**config.mk**
```make
export PLATFORM = ihp-sg13g2
export DESIGN_NAME = pipe_ctrl
export DESIGN_NICKNAME = d
export VERILOG_FILES = /design/src/rtl/pipe_ctrl.sv
export SDC_FILE = /design/constraint.sdc
export NUM_CORES = 1
export LEC_CHECK = 0
export BUFFER_PORTS_ARGS = -buffer_cell sg13g2_buf_2
export CORE_MARGIN = 17
export CORE_UTILIZATION = 52
export DETAILED_ROUTE_END_ITERATION = 10
export HOLD_SLACK_MARGIN = 0.15
export PLACE_DENSITY_LB_ADDON = 0.12
export SETUP_SLACK_MARGIN = 0.05
export SLEW_MARGIN = 20
export SYNTH_ARGS = -nofsm -noshare
export SYNTH_HDL_FRONTEND = slang
export SYNTH_SLANG_ARGS = --single-unit
```
**constraint.sdc**
```tcl
create_clock -name clk -period 1.1 [get_ports clk]
set_input_delay 0 -clock clk [delete_from_list [all_inputs] [get_ports clk]]
set_output_delay 0 -clock clk [all_outputs]
set_load 0.01 [all_outputs]
```
**src/rtl/pipe_ctrl.sv**
```systemverilog
`default_nettype none
// ============================================================================
//  Module   : pipe_ctrl
//  Purpose  : Control block for a three-stage IF/ID/EXE pipeline. Produces
//             the fetch PC, the stage-register load enables and the stage
//             valid bits. Also handles taken-branch flushes, EXE-result
//             forwarding selects, single-step gating and a count of
//             retired instructions.
//  Ports    : clk, nReset           - clock, asynchronous active-low reset
//             exe_busy              - multi-cycle EXE op stalls the pipe
//             exe_br_taken/target   - branch resolved in EXE
//             exe_we/exe_rd         - EXE register write
//             id_rs1/id_rs2         - ID source registers
//             step_mode/step_req    - single-step control
//             pc, if_id_en, id_exe_en, id_valid, exe_valid,
//             fwd_a, fwd_b, retired, state - outputs
//  Revision : 1.0 - initial release
// ============================================================================
module pipe_ctrl #(
    parameter int WORD_LEN     = 16,
    parameter int REG_ADDR_LEN = 3,
    parameter int RESET_PC     = 0,
    parameter int PC_STEP      = 1,
    parameter int CNT_W        = 16,
    parameter int ZERO_REG     = 1
) (
    input  logic                    clk,
    input  logic                    nReset,
    input  logic                    exe_busy,
    input  logic                    exe_br_taken,
    input  logic [WORD_LEN-1:0]     exe_br_target,
    input  logic                    exe_we,
    input  logic [REG_ADDR_LEN-1:0] exe_rd,
    input  logic [REG_ADDR_LEN-1:0] id_rs1,
    input  logic [REG_ADDR_LEN-1:0] id_rs2,
    input  logic                    step_mode,
    input  logic                    step_req,
    output logic [WORD_LEN-1:0]     pc,
    output logic                    if_id_en,
    output logic                    id_exe_en,
    output logic                    id_valid,
    output logic                    exe_valid,
    output logic                    fwd_a,
    output logic                    fwd_b,
    output logic [CNT_W-1:0]        retired,
    output logic [1:0]              state
);

    typedef enum logic [1:0] {
        ST_RUN  = 2'd0,
        ST_STEP = 2'd1,
        ST_BUSY = 2'd2
    } state_t;

    localparam logic [WORD_LEN-1:0] c_RESET_PC = WORD_LEN'(RESET_PC);
    localparam logic [WORD_LEN-1:0] c_PC_STEP  = WORD_LEN'(PC_STEP);
    localparam logic                c_ZERO_REG = (ZERO_REG != 0);

    logic [WORD_LEN-1:0] r_pc;
    logic                r_id_valid;
    logic                r_exe_valid;
    logic [CNT_W-1:0]    r_retired;
    logic                r_step_req_q;
    state_t              r_state;

    logic w_step_edge;
    logic w_advance;
    logic w_branch;
    logic w_rd_zero;

    // A step request is a rising edge of the level input. A request held high
    // yields a single advance. An edge that lands while EXE is busy is lost,
    // because the delayed copy is updated every cycle regardless of advance.
    assign w_step_edge = step_req & ~r_step_req_q;
    assign w_advance   = ~exe_busy & (~step_mode | w_step_edge);
    // A branch flag on a bubble carries no meaning, so it is qualified by the
    // EXE valid bit.
    assign w_branch    = r_exe_valid & exe_br_taken;
    assign w_rd_zero   = c_ZERO_REG & (exe_rd == '0);

    assign if_id_en  = w_advance;
    assign id_exe_en = w_advance;

    assign fwd_a = r_exe_valid & exe_we & (exe_rd == id_rs1) & ~w_rd_zero;
    assign fwd_b = r_exe_valid & exe_we & (exe_rd == id_rs2) & ~w_rd_zero;

    assign pc        = r_pc;
    assign id_valid  = r_id_valid;
    assign exe_valid = r_exe_valid;
    assign retired   = r_retired;
    assign state     = r_state;

    always_ff @(posedge clk or negedge nReset) begin
        if (!nReset) begin
            r_pc         <= c_RESET_PC;
            r_id_valid   <= 1'b0;
            r_exe_valid  <= 1'b0;
            r_retired    <= '0;
            r_step_req_q <= 1'b0;
            r_state      <= ST_RUN;
        end else begin
            r_step_req_q <= step_req;

            if (exe_busy) begin
                r_state <= ST_BUSY;
            end else if (step_mode) begin
                r_state <= ST_STEP;
            end else begin
                r_state <= ST_RUN;
            end

            // With no advance, everything holds. A branch that is pending
            // behind a busy EXE waits for the first cycle that advances.
            if (w_advance) begin
                if (r_exe_valid) begin
                    r_retired <= r_retired + 1'b1;
                end
                if (w_branch) begin
                    // Flush the two younger instructions fetched on the
                    // wrong path.
                    r_pc        <= exe_br_target;
                    r_id_valid  <= 1'b0;
                    r_exe_valid <= 1'b0;
                end else begin
                    r_pc        <= r_pc + c_PC_STEP;
                    r_id_valid  <= 1'b1;
                    r_exe_valid <= r_id_valid;
                end
            end
        end
    end

endmodule
`default_nettype wire

```
**ihp-sg13g2_excerpts/config.mk**
```make
# From ihp-sg13g2/config.mk (excerpt)
# A value set with ?= is a default, which the design's own settings replace.
export DONT_USE_CELLS += \
sg13g2_lgcp_1 \
sg13g2_sighold \
sg13g2_slgcp_1 \
sg13g2_dfrbp_2
export IO_PLACER_V ?= Metal2
export IO_PLACER_H ?= Metal3
export MIN_ROUTING_LAYER    ?= Metal2
export MAX_ROUTING_LAYER    ?= Metal5
```
**ihp-sg13g2_excerpts/tech.lef**
```lef
# From ihp-sg13g2/lef/sg13g2_tech.lef (excerpt)
LAYER Metal1
  TYPE ROUTING ;
  DIRECTION HORIZONTAL ;
  PITCH 0.42 ;
  WIDTH 0.16 ;
END Metal1
LAYER Metal2
  TYPE ROUTING ;
  DIRECTION VERTICAL ;
  PITCH 0.48 ;
  WIDTH 0.20 ;
END Metal2
LAYER Metal3
  TYPE ROUTING ;
  DIRECTION HORIZONTAL ;
  PITCH 0.42 ;
  WIDTH 0.20 ;
END Metal3
LAYER Metal4
  TYPE ROUTING ;
  DIRECTION VERTICAL ;
  PITCH 0.48 ;
  WIDTH 0.20 ;
END Metal4
LAYER Metal5
  TYPE ROUTING ;
  DIRECTION HORIZONTAL ;
  PITCH 0.42 ;
  WIDTH 0.20 ;
END Metal5
# From ihp-sg13g2/lef/sg13g2_stdcell.lef (excerpt)
SITE CoreSite
  CLASS CORE ;
  SIZE 0.48 BY 3.78 ;
END CoreSite
```
**ihp-sg13g2_excerpts/setRC.tcl**
```tcl
# From ihp-sg13g2/setRC.tcl (excerpt)
# kohm/um and pF/um, for estimates until the routed wires are extracted.
set_layer_rc -layer Metal2 -resistance 2.53519E-03 -capacitance 1.69121E-04
set_layer_rc -layer Metal3 -resistance 1.54329E-03 -capacitance 1.82832E-04
set_layer_rc -layer Metal4 -resistance 6.31424E-04 -capacitance 1.66454E-04
set_layer_rc -layer Metal5 -resistance 6.84051E-04 -capacitance 8.57431E-05
set_wire_rc -signal -resistance 2.07259E-03 -capacitance 1.73072E-04
set_wire_rc -clock -resistance 2.48603E-03 -capacitance 1.44812E-04
```
**ihp-sg13g2_excerpts/cells.lib**
```liberty
/* Parts of the Liberty data used for synthesis and timing (excerpt, values as in the source). It
   holds, for a selection of cell families, the type with the most total area after synthesis of run
   1. Some cells of the worst setup path after layout of run 1 are included. Delay tables are given
   for some arcs of that path, cut to the rows and columns near its slews and loads. Of an arc's
   conditions, only those that set its delay on the path are kept. Other cells, attributes and
   tables are omitted. */
/* ihp-sg13g2/lib/sg13g2_stdcell_typ_1p20V_25C.lib */
library (sg13g2_stdcell_typ_1p20V_25C) {
  delay_model : table_lookup;
  capacitive_load_unit (1,pf);
  leakage_power_unit : "1pW";
  time_unit : "1ns";
  voltage_unit : "1V";
  input_threshold_pct_fall : 50;
  input_threshold_pct_rise : 50;
  nom_temperature : 25;
  nom_voltage : 1.2;
  output_threshold_pct_fall : 50;
  output_threshold_pct_rise : 50;
  slew_lower_threshold_pct_fall : 20;
  slew_lower_threshold_pct_rise : 20;
  slew_upper_threshold_pct_fall : 80;
  slew_upper_threshold_pct_rise : 80;
  operating_conditions (sg13g2_stdcell_typ_1p20V_25C) {
    process : 1;
    temperature : 25;
    voltage : 1.2;
  }
  lu_table_template (TIMING_DELAY_7x7ds1) {
    variable_1 : input_net_transition;
    variable_2 : total_output_net_capacitance;
  }
  cell (sg13g2_buf_1) {
    area : 7.2576;
    pin (X) {
      direction : "output";
      function : "A";
      timing () {
        related_pin : "A";
        timing_sense : positive_unate;
        timing_type : combinational;
        cell_rise (TIMING_DELAY_7x7ds1) {
          index_1 ("0.0186, 0.0966");
          index_2 ("0.001, 0.0234");
          values ( \
            "0.0497009, 0.115315", \
            "0.0829743, 0.149228" \
          );
        }
      }
    }
    pin (A) {
      direction : "input";
      capacitance : 0.00226339;
    }
  }
  cell (sg13g2_dfrbpq_1) {
    area : 48.9888;
    cell_leakage_power : 510.516;
    pin (Q) {
      direction : "output";
      function : "IQ";
    }
    pin (CLK) {
      direction : "input";
      capacitance : 0.00276968;
    }
    pin (D) {
      direction : "input";
      capacitance : 0.00141962;
    }
    pin (RESET_B) {
      direction : "input";
      capacitance : 0.00508666;
    }
    ff (IQ,IQN) {
      clear : "RESET_B'";
      clocked_on : "CLK";
      next_state : "D";
    }
  }
  cell (sg13g2_dfrbpq_2) {
    area : 50.8032;
    pin (Q) {
      direction : "output";
      function : "IQ";
      timing () {
        related_pin : "CLK";
        timing_sense : non_unate;
        timing_type : rising_edge;
        cell_rise (TIMING_DELAY_7x7ds1) {
          index_1 ("0.0186, 0.0966");
          index_2 ("0.001, 0.0468, 0.078");
          values ( \
            "0.167479, 0.239245, 0.282804", \
            "0.205028, 0.276785, 0.320311" \
          );
        }
      }
    }
    pin (CLK) {
      direction : "input";
      capacitance : 0.00277906;
    }
    pin (D) {
      direction : "input";
      capacitance : 0.00142328;
    }
    pin (RESET_B) {
      direction : "input";
      capacitance : 0.00513072;
    }
    ff (IQ,IQN) {
      clear : "RESET_B'";
      clocked_on : "CLK";
      next_state : "D";
    }
  }
  cell (sg13g2_nand3_1) {
    area : 9.072;
    cell_leakage_power : 87.1848;
    pin (Y) {
      direction : "output";
      function : "!(A*B*C)";
    }
    pin (A) {
      direction : "input";
      capacitance : 0.00287977;
    }
    pin (B) {
      direction : "input";
      capacitance : 0.00300949;
    }
    pin (C) {
      direction : "input";
      capacitance : 0.00297917;
    }
  }
  cell (sg13g2_nand4_1) {
    area : 10.8864;
    pin (Y) {
      direction : "output";
      function : "!(A*B*C*D)";
      timing () {
        related_pin : "A";
        timing_sense : negative_unate;
        timing_type : combinational;
        cell_fall (TIMING_DELAY_7x7ds1) {
          index_1 ("0.0186, 0.0966");
          index_2 ("0.001, 0.0234, 0.039");
          values ( \
            "0.0571422, 0.23621, 0.358715", \
            "0.0832838, 0.269501, 0.392465" \
          );
        }
      }
    }
    pin (A) {
      direction : "input";
      capacitance : 0.00287103;
    }
    pin (B) {
      direction : "input";
      capacitance : 0.00301034;
    }
    pin (C) {
      direction : "input";
      capacitance : 0.00302907;
    }
    pin (D) {
      direction : "input";
      capacitance : 0.00299934;
    }
  }
  cell (sg13g2_nor2_2) {
    area : 10.8864;
    pin (Y) {
      direction : "output";
      function : "!(A+B)";
      timing () {
        related_pin : "B";
        timing_sense : negative_unate;
        timing_type : combinational;
        cell_rise (TIMING_DELAY_7x7ds1) {
          index_1 ("0.0966, 0.174");
          index_2 ("0.001, 0.0234");
          values ( \
            "0.0515849, 0.133242", \
            "0.062146, 0.161613" \
          );
        }
      }
    }
    pin (A) {
      direction : "input";
      capacitance : 0.00580332;
    }
    pin (B) {
      direction : "input";
      capacitance : 0.00560432;
    }
  }
  cell (sg13g2_xnor2_1) {
    area : 14.5152;
    cell_leakage_power : 194.767;
    pin (Y) {
      direction : "output";
      function : "!(A^B)";
      timing () {
        related_pin : "B";
        timing_sense : positive_unate;
        timing_type : combinational;
        when : "A";
        cell_fall (TIMING_DELAY_7x7ds1) {
          index_1 ("0.0966, 0.174");
          index_2 ("0.001, 0.0234");
          values ( \
            "0.103958, 0.197621", \
            "0.124748, 0.219568" \
          );
        }
      }
    }
    pin (A) {
      direction : "input";
      capacitance : 0.00562179;
    }
    pin (B) {
      direction : "input";
      capacitance : 0.00508831;
    }
  }
}
```
# Yosys cells after proc, flatten, opt, wreduce, memory -nomap -nowiden
# Cells that the tools add are included.
[totals]
reg_bits = 37
output_inout_bits = 40
elab_cells = 30
[op_classes]
add_sub_neg = 2
eq_ne = 2
mux = 5
n_bitwise = 13
reduce_logical = 2
[op_table]
columns = ["op", "count"]
rows = [
  ["$add A16 B1 Y16 const B", 2],
  ["$mux W16", 1],
  ["$and A1 B1 Y1", 8],
  ["$eq A3 B3 Y1", 2],
  ["$not A1 Y1", 4],
  ["$logic_not A3 Y1", 1],
  ["$mux W1", 3],
  ["$mux W2", 1],
  ["$reduce_and A2 Y1", 1],
  ["$or A1 B1 Y1", 1],
]

# Longest topological paths before layout
# Gate-level depths: netlist of run 1.
[logic_depth]
word_depth = 5
mapped_depth = 7
mapped_depth_nobuf = 5

# Worst setup path before layout of run 1
# OpenSTA, ideal clock, no wires.
[synth_timing]
kind = "reg-to-reg"
startpoint = "register r_exe_valid (netlist: exe_valid)"
endpoint = "register r_retired[9] (netlist: retired[9])"
setup_time_ns = 0.123
arrival_ns = 0.884
required_time_ns = 0.977
setup_slack_ns = 0.093
stages_incl_launch_ff = 5
period_less_slack_ns = 1.007
path_cell_list = "dfrbpq_1 -> nand4_1 -> nor2_2 -> nand4_1 -> xnor2_1"
[synth_between]
elab_chain_cells = 1
[synth_lines]
columns = ["element", "line_no", "rtl"]
rows = [
  ["from (decl)", "61", "logic r_exe_valid;"],
  ["from (signal assigned)", "127", "r_exe_valid <= r_id_valid;"],
  ["$reduce_and A2 Y1 (no source line)", "-", ""],
  ["to (signal assigned)", "116", "r_retired <= r_retired + 1'b1;"],
  ["to (decl)", "62", "logic [CNT_W-1:0] r_retired;"],
]
# No other way between the ends.
# A chain may end at the register's enable or synchronous reset.

# Worst setup path after layout of run 1
[layout_timing]
startpoint = "register r_exe_valid (netlist: exe_valid)"
endpoint = "register r_retired[12] (netlist: retired[12])"
# The elaborated chain is that of the path after synthesis.

# Use of the excerpt's cells after synthesis of run 1
[synth_cell_usage]
columns = ["cell", "count", "total_area_um2"]
rows = [
  ["dfrbpq_1", 37, 1812.6],
  ["xnor2_1", 15, 217.7],
  ["nand3_1", 22, 199.6],
  ["nand4_1", 16, 174.2],
  ["buf_1", 8, 58.1],
  ["nor2_2", 1, 10.9],
  ["types not in the excerpt (22)", 117, 1144.7],
  ["all cells", 216, 3617.7],
]

# Cell delays on the worst setup path of the routed design of run 1
# With extracted wires. A load is pins plus wire; the timer also models wire resistance, so a delay can differ from the table's value at that load.
[layout_path_start]
kind = "reg-to-reg"
launch_clk_at_ns = 0.2237
[layout_arcs]
columns = ["cell", "pins", "edge_in_out", "input_wire_delay_ns", "input_transition_ns", "fanout", "load_cap_pF", "cell_delay_ns", "t_out_ns"]
rows = [
  ["dfrbpq_2", "CLK -> Q", "rise -> rise", 0.0000, 0.0453, 3, 0.0094, 0.1935, 0.4172],
  ["buf_1", "A -> X", "rise -> rise", 0.0000, 0.0337, 3, 0.0119, 0.0881, 0.5053],
  ["nand4_1", "A -> Y", "rise -> fall", 0.0002, 0.0569, 2, 0.0095, 0.1390, 0.6445],
  ["nor2_2", "B -> Y", "fall -> rise", 0.0001, 0.1378, 2, 0.0183, 0.1276, 0.7721],
  ["buf_8", "A -> X", "rise -> rise", 0.0003, 0.1090, 6, 0.0260, 0.1076, 0.8801],
  ["nand4_1", "B -> Y", "rise -> fall", 0.0001, 0.0299, 1, 0.0086, 0.1356, 1.0158],
  ["xnor2_1", "B -> Y", "fall -> fall", 0.0001, 0.1358, 1, 0.0017, 0.1173, 1.1332],
]
[layout_path_end]
arrival_ns = 1.1332
required_time_ns = 1.2017
setup_slack_ns = 0.0684

==> results.cfg, run 1 <==
[clock_tree]
cts_max_path_buffers = 2
cts_max_level = 3
clock-root-buffer = buf_4
cts_buffers = 9
insertion_delay_ns = 0.22
numClockSinks = 37
cts_tree = built
clkTransAtPathRegs_ns = 0.05

[timing]
setup_viol = 0
drv_fanout = 0
finalHoldViolations = 0
slew_headroom = 0.9212
fin_crit_sh = 0.9378
fmax_ghz = 0.9694
worst_pin_slew_ns = 0.1975
post-route-min-period_ns = 1.032
slew_viol_final = 0
fin_skew_ns = 0.007950
rsz0062_at_grt = true

[global_routing]
grt_pass1_vias = 2076
grt_pass1_wl_mm = 13.15
grt_max_degree = 9
grt_usage = 0.08462
antenna_found_initial = 0
grt_overflow = 0

[placement]
routabilityCongestion = 0.5084
placedCellCount = 320
place_area_um2 = 4511
numPortBuffers = 71
hpwl_mm = 6.308

[routing]
wl_per_cell_um = 23.50
drt_wl_total_mm = 8.553
vias = 2077
ant_nets = 0
drt_iter0_markers = 96
vias_per_cell = 5.706
drc = 0
drt_pass1_iterations = 4

[die]
die-area_um2 = 13790
die_h_um = 117.4
core_um2 = 6592
fp.dieW_um = 117.4
io_pins = 72
taps = 0
row_count = 21
start_util = 0.5489

[synth]
syn_inst = 216
yosysWarnings = 1
synth_nets = 248
yosys_most_used_dff = dfrbpq_1
yosysTopAreaCell = dfrbpq_1
netlist.area_leader.share = 0.5010
synthTopCellsByArea = dfrbpq_1 (50%), xnor2_1 (6.0%), nand3_1 (5.5%), o21ai_1 (5.0%), nand4_1 (4.8%)
syn-mean-instance-area_um2 = 16.75
synth-seq-area-share = 0.5010
synth_cell_type_count = 28
synthesis.area_um2 = 3618
synth.ff_latch_count = 37

[status]
status = finished clean

[worst_setup_path]
cp_num_buf_inv = 2
crit_path_end_kind = flop
arrival_ns = 1.13
cpPeakStageDelay_ns = 0.19
path_class = reg -> reg
cp.required_ns = 1.20
crit_family = simple AND/OR/NAND/NOR gates
path_cells = buf_1, nand4_1, nor2_2, buf_8, nand4_1, xnor2_1
crit_top_cell = nand4_1
path_max_fanout = 6
crit_slowest_cell = dfrbpq_2
cp-start-kind = flop

[layout]
final_cell_count_no_fill = 364
drive_gt1_frac = 0.3104
final_area_um2 = 5204
syn_to_final_growth_pct = 43.83
fin_nets = 395
mostFrequentLayoutCells = buf_2 (83), buf_1 (42), dfrbpq_1 (29)
layout_commonest_cell = buf_2
diodes = 0

[flow_run]
max_cap_viol_count = 0

[pwr]
p_leak_uw = 0.1291
peakVddDrop_uv = 9178
power_density_nw_per_um2 = 774.1

[hold_path]
hp-class = in -> reg
per-layer routing:
layer	vias to the layer above	wire (µm)	GRT usage
Metal1	1098	-	-
Metal2	914	4794	0.2275
Metal3	65	3435	0.1241
Metal4	0	323	0
Metal5	-	0	0
synth_stat cells (2+ instances only):
cell type and count:
inv_1 8, nand3_1 22, buf_1 8, buf_2 5
nand4_1 16, nor2_1 8, or3_1 2, and2_1 7
xor2_1 7, a221oi_1 3, a22oi_1 6, nor4_1 6
nor3_1 4, xnor2_1 15, or4_1 2, and4_1 4
o21ai_1 20, dfrbpq_1 37, nand2_1 14, a21o_1 4
a21oi_1 6, nand2b_1 4, and3_1 3
stage by stage:
| step | total power, µW | hold slack, ns | setup WS [ns] | TNS, ns | utilization |
|---|---|---|---|---|---|
| 2_1_floorplan | 2763 | 0.03223 | 0.09306 | 0 | - |
| 3_3_place_gp | 3253 | 0.1011 | 0.05378 | 0 | 0.6843 |
| 3_5_place_dp | 3269 | 0.1031 | -0.005194 | -0.005194 | 0.6843 |
| 4_1_cts | 3935 | 0.1706 | 0.01513 | 0 | 0.7614 |
| 5_1_grt | 4221 | 0.1908 | -0.006292 | -0.006292 | 0.7894 |
| 6_report | 4028 | 0.1875 | 0.06842 | 0 | 0.7894 |
final cells by class:
cell class              count  area [µm²]
flip-flops and latches     37        1827
repair buffers            150        1493
clock buffers               9       130.6
inverters                   9       54.43
multi-input cells         156        1682
clock inverters             3       16.33
fillers                   264        1388
power by group:
part | internal (µW) | switching, µW | total, µW
Clock | 308 | 311 | 619
Sequential | 2190 | 153 | 2340
Combinational | 498 | 572 | 1070
Total | 2990 | 1040 | 4030
final timing paths:
path | endpoint | cells after the start | slack [ns] | start
setup / recovery | retired[12] | 6 | 0.07 | exe_valid
hold / removal | pc[2] | 4 | 0.19 | exe_br_taken
setup reg to reg | retired[12] | 6 | 0.07 | exe_valid
hold reg to reg | retired[15] | 1 | 0.28 | retired[15]
max in group asynchronous | pc[15] | 4 | 0.35 | nReset
min in group asynchronous | retired[10] | 2 | 0.38 | nReset
logic make-up after synthesis:
logic type      share of synthesized area
compound gates                     0.1093
xor+xnor                          0.08827
buf+inv                           0.04765
flops                              0.5010
simple gates                       0.2538
worst register-to-register path: stages (launching register included):
cell	delay (ns)
dfrbpq_2	0.19
buf_1	0.09
nand4_1	0.14
nor2_2	0.13
buf_8	0.11
nand4_1	0.14
xnor2_1	0.12
sequential cells by signal, indices dropped and copies added (netlist names):
register,count
r_step_req_q,1
id_valid,1
retired,16
pc,16
exe_valid,1
state,2
repair_timing:
| item | in CTS | in global routing |
|---|---|---|
| endpoints found under the hold margin | 25 | 0 |
| pin swaps | 3 | 11 |
| hold buffers | 20 | 0 |
| setup buffers | 1 | 11 |
| resized for setup | 4 | 22 |
| setup endpoints to repair | 9 | 20 |
No activity file was read; power rests on OpenSTA's default activity.
==> inputs of run 2 (changes only) <==
- ABC_AREA: default -> 1
- CORE_UTILIZATION: 52 -> 51
==> run 2 against run 1 <==
  * The flow now finishes with violations (negative setup slack)
  * Largest power group unchanged
  * Wire length is 7.4% lower
  * Clock-buffer cell count is 4 higher
  * Largest cell class unchanged
  * Combinational power is 12% higher
  * Flip-flop and latch count stayed put
  * Global-route usage is 0.22 points lower
  * Power is 5.7% higher
  * Worst hold slack better by 0.044 ns
==> results.cfg, run 2 <==
[routing]
vias = 1913
drt_pass1_iterations = 4
metal2Wirelength_mm = 4.416
wl_metal3_mm = 3.363
drt_wl_total_mm = 7.918
ant_nets = 0
metal4_length_um = 138
drt_iter0_markers = 71
drc = 0
vias_per_cell = 5.088
wl_per_cell_um = 21.06

[placement]
place_area_um2 = 4387
place_ws_ns = -0.2488
numPortBuffers = 71
routabilityCongestion = 0.5677
hpwl_mm = 5.648

[worst_setup_path]
path_class = reg -> reg
arrival_ns = 1.48
path_max_fanout = 2
crit_path_end_kind = flop
cp.required_ns = 1.20
cp_num_buf_inv = 3
cp-start-kind = flop
crit_family = simple AND/OR/NAND/NOR gates
cpPeakStageDelay_ns = 0.21
path_cells = inv_4, nor3_2, nand4_1, nor3_2, nand4_1, buf_2, buf_2, xnor2_1, a21o_1, o21ai_1
crit_slowest_cell = dfrbpq_2

[synth]
synth_top_cells_by_count = dfrbpq_1 (37), inv_1 (26), o21ai_1 (24)
synthesis.area_um2 = 3400
synth-seq-area-share = 0.5331
syn_inst = 208
syn-mean-instance-area_um2 = 16.35
netlist.area_leader.share = 0.5331
yosys_most_used_dff = dfrbpq_1
synth_nets = 240
yosysWarnings = 1
synthMostInstantiatedCell = dfrbpq_1
synthTopCellsByArea = dfrbpq_1 (53%), o21ai_1 (6.4%), xor2_1 (6.0%), a21oi_1 (5.1%), nand2_1 (4.7%)
synth_cell_type_count = 27
yosysTopAreaCell = dfrbpq_1
synth.ff_latch_count = 37

[global_routing]
antenna_found_initial = 0
grtUsagemetal3 = 0.1295
grtUsagemetal4 = 0
grt_pass1_wl_mm = 12.34
grt_usage = 0.08239
grt-busiest-layer = Metal2
grt_max_degree = 9
grt_pass1_vias = 2013
grt_use_metal2 = 0.2108
grt_overflow = 0

[flow_run]
max_cap_viol_count = 0

[timing]
slew_headroom = 0.9067
worst_pin_slew_ns = 0.2340
drv_fanout = 0
fin_crit_sh = 1.253
slew_viol_final = 0
fin_skew_ns = 0.005070
rsz0062_at_grt = true
setup_slack_ns = -0.2783
tns_ns = -2.477
finalHoldViolations = 0
fmax_ghz = 0.7255
post-route-min-period_ns = 1.378
setup_viol = 14

[layout]
mostFrequentLayoutCells = buf_2 (82), buf_1 (54), dfrbpq_1 (30)
syn_to_final_growth_pct = 55.60
final_area_um2 = 5291
drive_gt1_frac = 0.3537
fin_nets = 403
layout_commonest_cell = buf_2
utilization = 0.8216
diodes = 0

[clock_tree]
cts_max_level = 3
numClockSinks = 37
cts_buffers = 9
insertion_delay_ns = 0.23
clkTransAtPathRegs_ns = 0.05
cts_tree = built
clock-root-buffer = buf_4
cts_max_path_buffers = 2

[die]
die_h_um = 115.7
io_pins = 72
taps = 0
start_util = 0.5280
die-area_um2 = 13370
core_um2 = 6439
row_count = 21
fp.dieW_um = 115.7

[status]
failed_checks = negative setup slack
status = complete, but fails checks

[pwr]
power_density_nw_per_um2 = 804.8
peakVddDrop_uv = 11800
p_leak_uw = 0.1195

[hold_path]
hp-class = in -> out
[run 2: cell types whose count changed after synthesis, sizes merged, moves of 9 or more]
cell   before  now
nand2      14   24
nand3      22    8
a21oi       6   19
nand4      16    3
inv         9   27
xnor2      15    6
[run 2: per-layer routing]
| layer | up-vias | part of all wire |
|---|---|---|
| Metal1 | 1051 | - |
| Metal2 | 830 | 0.56 |
| Metal3 | 32 | 0.42 |
| Metal4 | 0 | 0.017 |
| Metal5 | - | 0 |
[run 2: path summary, 6_finish.rpt]
| kind | cells after the start | start | slack (ns) | to |
|---|---|---|---|---|
| worst min register to register | 1 | retired[15] | 0.28 | retired[15] |
| worst min-delay path | 4 | exe_we | 0.23 | fwd_a |
| min in group asynchronous | 2 | nReset | 0.37 | pc[15] |
| worst max register to register | 10 | pc[3] | -0.28 | pc[12] |
| worst max-delay path | 10 | pc[3] | -0.28 | pc[12] |
| max in group asynchronous | 3 | nReset | 0.42 | retired[1] |
[run 2: tightest hold or removal path, cell delays in order]
cell	delay (ns)
buf_2	0.06
nand3b_1	0.05
nor4_1	0.04
buf_2	0.08
[run 2: what timing repair did]
| action | 4_1_cts | 5_1_grt |
|---|---|---|
| endpoints found under the setup margin | 22 | 30 |
| pin swaps | 10 | 12 |
| hold buffers | 21 | 0 |
| resized for setup | 26 | 19 |
| hold endpoints to repair | 25 | 0 |
| setup buffers | 27 | 13 |
[run 2: final cells by class]
class	count	area, µm²
fillers	256	1149
inverters	27	188.7
flip-flops and latches	37	1825
clock inverters	3	16.33
clock buffers	13	159.7
multi-input cells	137	1422
repair buffers	159	1678
[run 2: logic make-up after synthesis]
kind of cell / synth area share
flip-flops: 0.5331
buffers and inverters: 0.06670
AO/OA/AOI/OAI: 0.1280
XOR/XNOR: 0.08538
AND/OR/NAND/NOR: 0.1868
[run 2: power by group]
part	internal (µW)	switching, µW
clock	349	323
sequential	2250	139
combinational	599	599
[run 2: stage by stage]
step / total power [µW] / cells / hold WS (ns)
CTS: 4259 / 386 / 0.1606
detailed placement: 3413 / 324 / 0.1048
global placement: 3386 / 324 / 0.1037
finish: 4258 / 376 / 0.2319
global route: 4486 / 376 / 0.2307
floorplan: 2873 / 208 / 0.03223
==> inputs of run 3 (changes only) <==
--- a/constraint.sdc
+++ b/constraint.sdc
@@ -3,2 +3,2 @@
 set_output_delay 0 -clock clk [all_outputs]
-set_load 0.01 [all_outputs]
+set_load 0.005 [all_outputs]
==> run 3 against run 2 <==
  * Critical endpoint is now retired[15]
  * Flip-flop and latch count is the same
  * Sequential share of layout area grew 1.2 points
  * Sequential power is essentially flat
  * Register-to-register slack gained 0.03 ns
  * First-iteration DRC count grew 41%
  * The flow still finishes with violations (negative setup slack)
  * Power shrank 2.1%
  * Global-route usage grew 0.20 points
  * Clock-buffer cell count is the same
  * Combinational power shrank 8%
  * Die area is the same
  * Final cell count is the same
  * Critical path depth grew 1
==> results.cfg, run 3 (synthesis results as in run 2) <==
[die]
fp.dieW_um = 115.7
io_pins = 72
start_util = 0.5280
taps = 0
die-area_um2 = 13370
core_um2 = 6439
row_count = 21
die_h_um = 115.7

[layout]
register_area_um2 = 1825
layout_commonest_cell = buf_2
mostFrequentLayoutCells = buf_2 (81), buf_1 (58), dfrbpq_1 (30)
fillers = 281
multi_input_area_um2 = 1424
fin_nets = 403
diodes = 0
final_cell_count_no_fill = 376
syn_to_final_growth_pct = 50.37
drive_gt1_frac = 0.3431

[timing]
setup_viol = 15
finalHoldViolations = 0
slew_viol_final = 0
post-route-min-period_ns = 1.346
slew_headroom = 0.9003
setup_slack_ns = -0.2464
worst_pin_slew_ns = 0.2501
drv_fanout = 0
fmax_ghz = 0.7427
rsz0062_at_grt = true
fin_crit_sh = 1.224
fin_skew_ns = 0.006528

[placement]
hpwl_mm = 5.742
numPortBuffers = 71
routabilityCongestion = 0.5703
placedCellCount = 327

[worst_setup_path]
path_max_fanout = 2
cp-start-kind = flop
path_class = reg -> reg
r2r-start = retired[1]
cp.required_ns = 1.22
cp-startpoint = retired[1]
arrival_ns = 1.46
crit_path_end_kind = flop

[clock_tree]
cts_buffers = 9
clock-root-buffer = buf_4
cts_tree = built
clkTransAtPathRegs_ns = 0.04
cts_max_level = 3
insertion_delay_ns = 0.23
cts_max_path_buffers = 2
numClockSinks = 37

[global_routing]
grt_pass1_wl_mm = 12.77
grt_overflow = 0
antenna_found_initial = 0
grt_max_degree = 9
grt_usage = 0.08443
grt_pass1_vias = 2105

[pwr]
finalPower_uw = 4166
peakVddDrop_uv = 5340
p_leak_uw = 0.1228
power_density_nw_per_um2 = 814.9

[routing]
wl_per_cell_um = 20.92
ant_nets = 0
vias = 1929
drt_iter0_markers = 100
vias_per_cell = 5.130
drt_pass1_iterations = 4
drc = 0
drt_wl_total_mm = 7.865

[status]
status = complete, but fails checks
failed_checks = negative setup slack

[hold_path]
hp-class = in -> reg
min_from = step_mode

[flow_run]
max_cap_viol_count = 0
run 3: cell types whose count changed in the layout (fill, tap and decap cells not counted), sizes merged:
cell / previous run / this run
buf: 151 / 152
dlygate4sd3: 21 / 20
run 3: report_power, final:
part | total, µW | switching (µW) | internal [µW]
Clock | 683 | 335 | 349
Combinational | 1100 | 543 | 558
Sequential | 2380 | 132 | 2250
run 3: layout make-up:
class                   instances  area share
clock inverters                 3    0.003194
repair buffers                159      0.2991
multi-input cells             137      0.2786
flip-flops and latches         37      0.3570
clock buffers                  13     0.03123
inverters                      27     0.03087
run 3: path summary, 6_finish.rpt:
| check | slack (ns) | cells after the start | endpoint |
|---|---|---|---|
| setup reg to reg | -0.25 | 11 | retired[15] |
| hold / removal | 0.15 | 6 | retired[0] |
| max in group asynchronous | 0.42 | 3 | pc[6] |
| min in group asynchronous | 0.36 | 2 | pc[13] |
| hold reg to reg | 0.29 | 1 | retired[15] |
| setup / recovery | -0.25 | 11 | retired[15] |
run 3: through the flow:
stage                     hold WS (ns)    util  setup TNS [ns]  setup slack [ns]  cell area, µm²
after floorplan                0.03223       -          -1.812           -0.3010            3420
after global placement          0.1041  0.6819          -1.574           -0.1953            4391
after detailed placement        0.1044  0.6819          -1.966           -0.2225            4391
after CTS                       0.1599  0.7881          -2.854           -0.2314            5075
after global routing            0.1649  0.7940          -4.418           -0.3763            5113
final                           0.1460  0.7940          -2.571           -0.2464            5113
run 3: timing repair:
item                                    in CTS  in global routing
hold buffers                                20                  0
setup buffers                               24                 11
gates cloned                                 0                  0
resized for setup                            9                 24
pin swaps                                    2                  9
hold endpoints to repair                    26                  0
endpoints found under the setup margin      19                 28
run 3: layer usage:
metal	vias to the layer above	wire, µm	GRT usage
Metal1	1041	-	-
Metal2	869	4299	0.2136
Metal3	19	3477	0.1345
Metal4	0	88	0
Metal5	-	0	0
run 3: worst max-delay path, cell delays in order, from the launching register on:
cell and delay, ns:
dfrbpq_2 0.19, nand3_1 0.11, nand2b_1 0.13, nor2_2 0.07, nand3_1 0.10, nor3_2 0.11
nand2_2 0.07, nor2b_2 0.07, nand2_2 0.06, nor3_2 0.09, nand3_1 0.13, xnor2_1 0.11
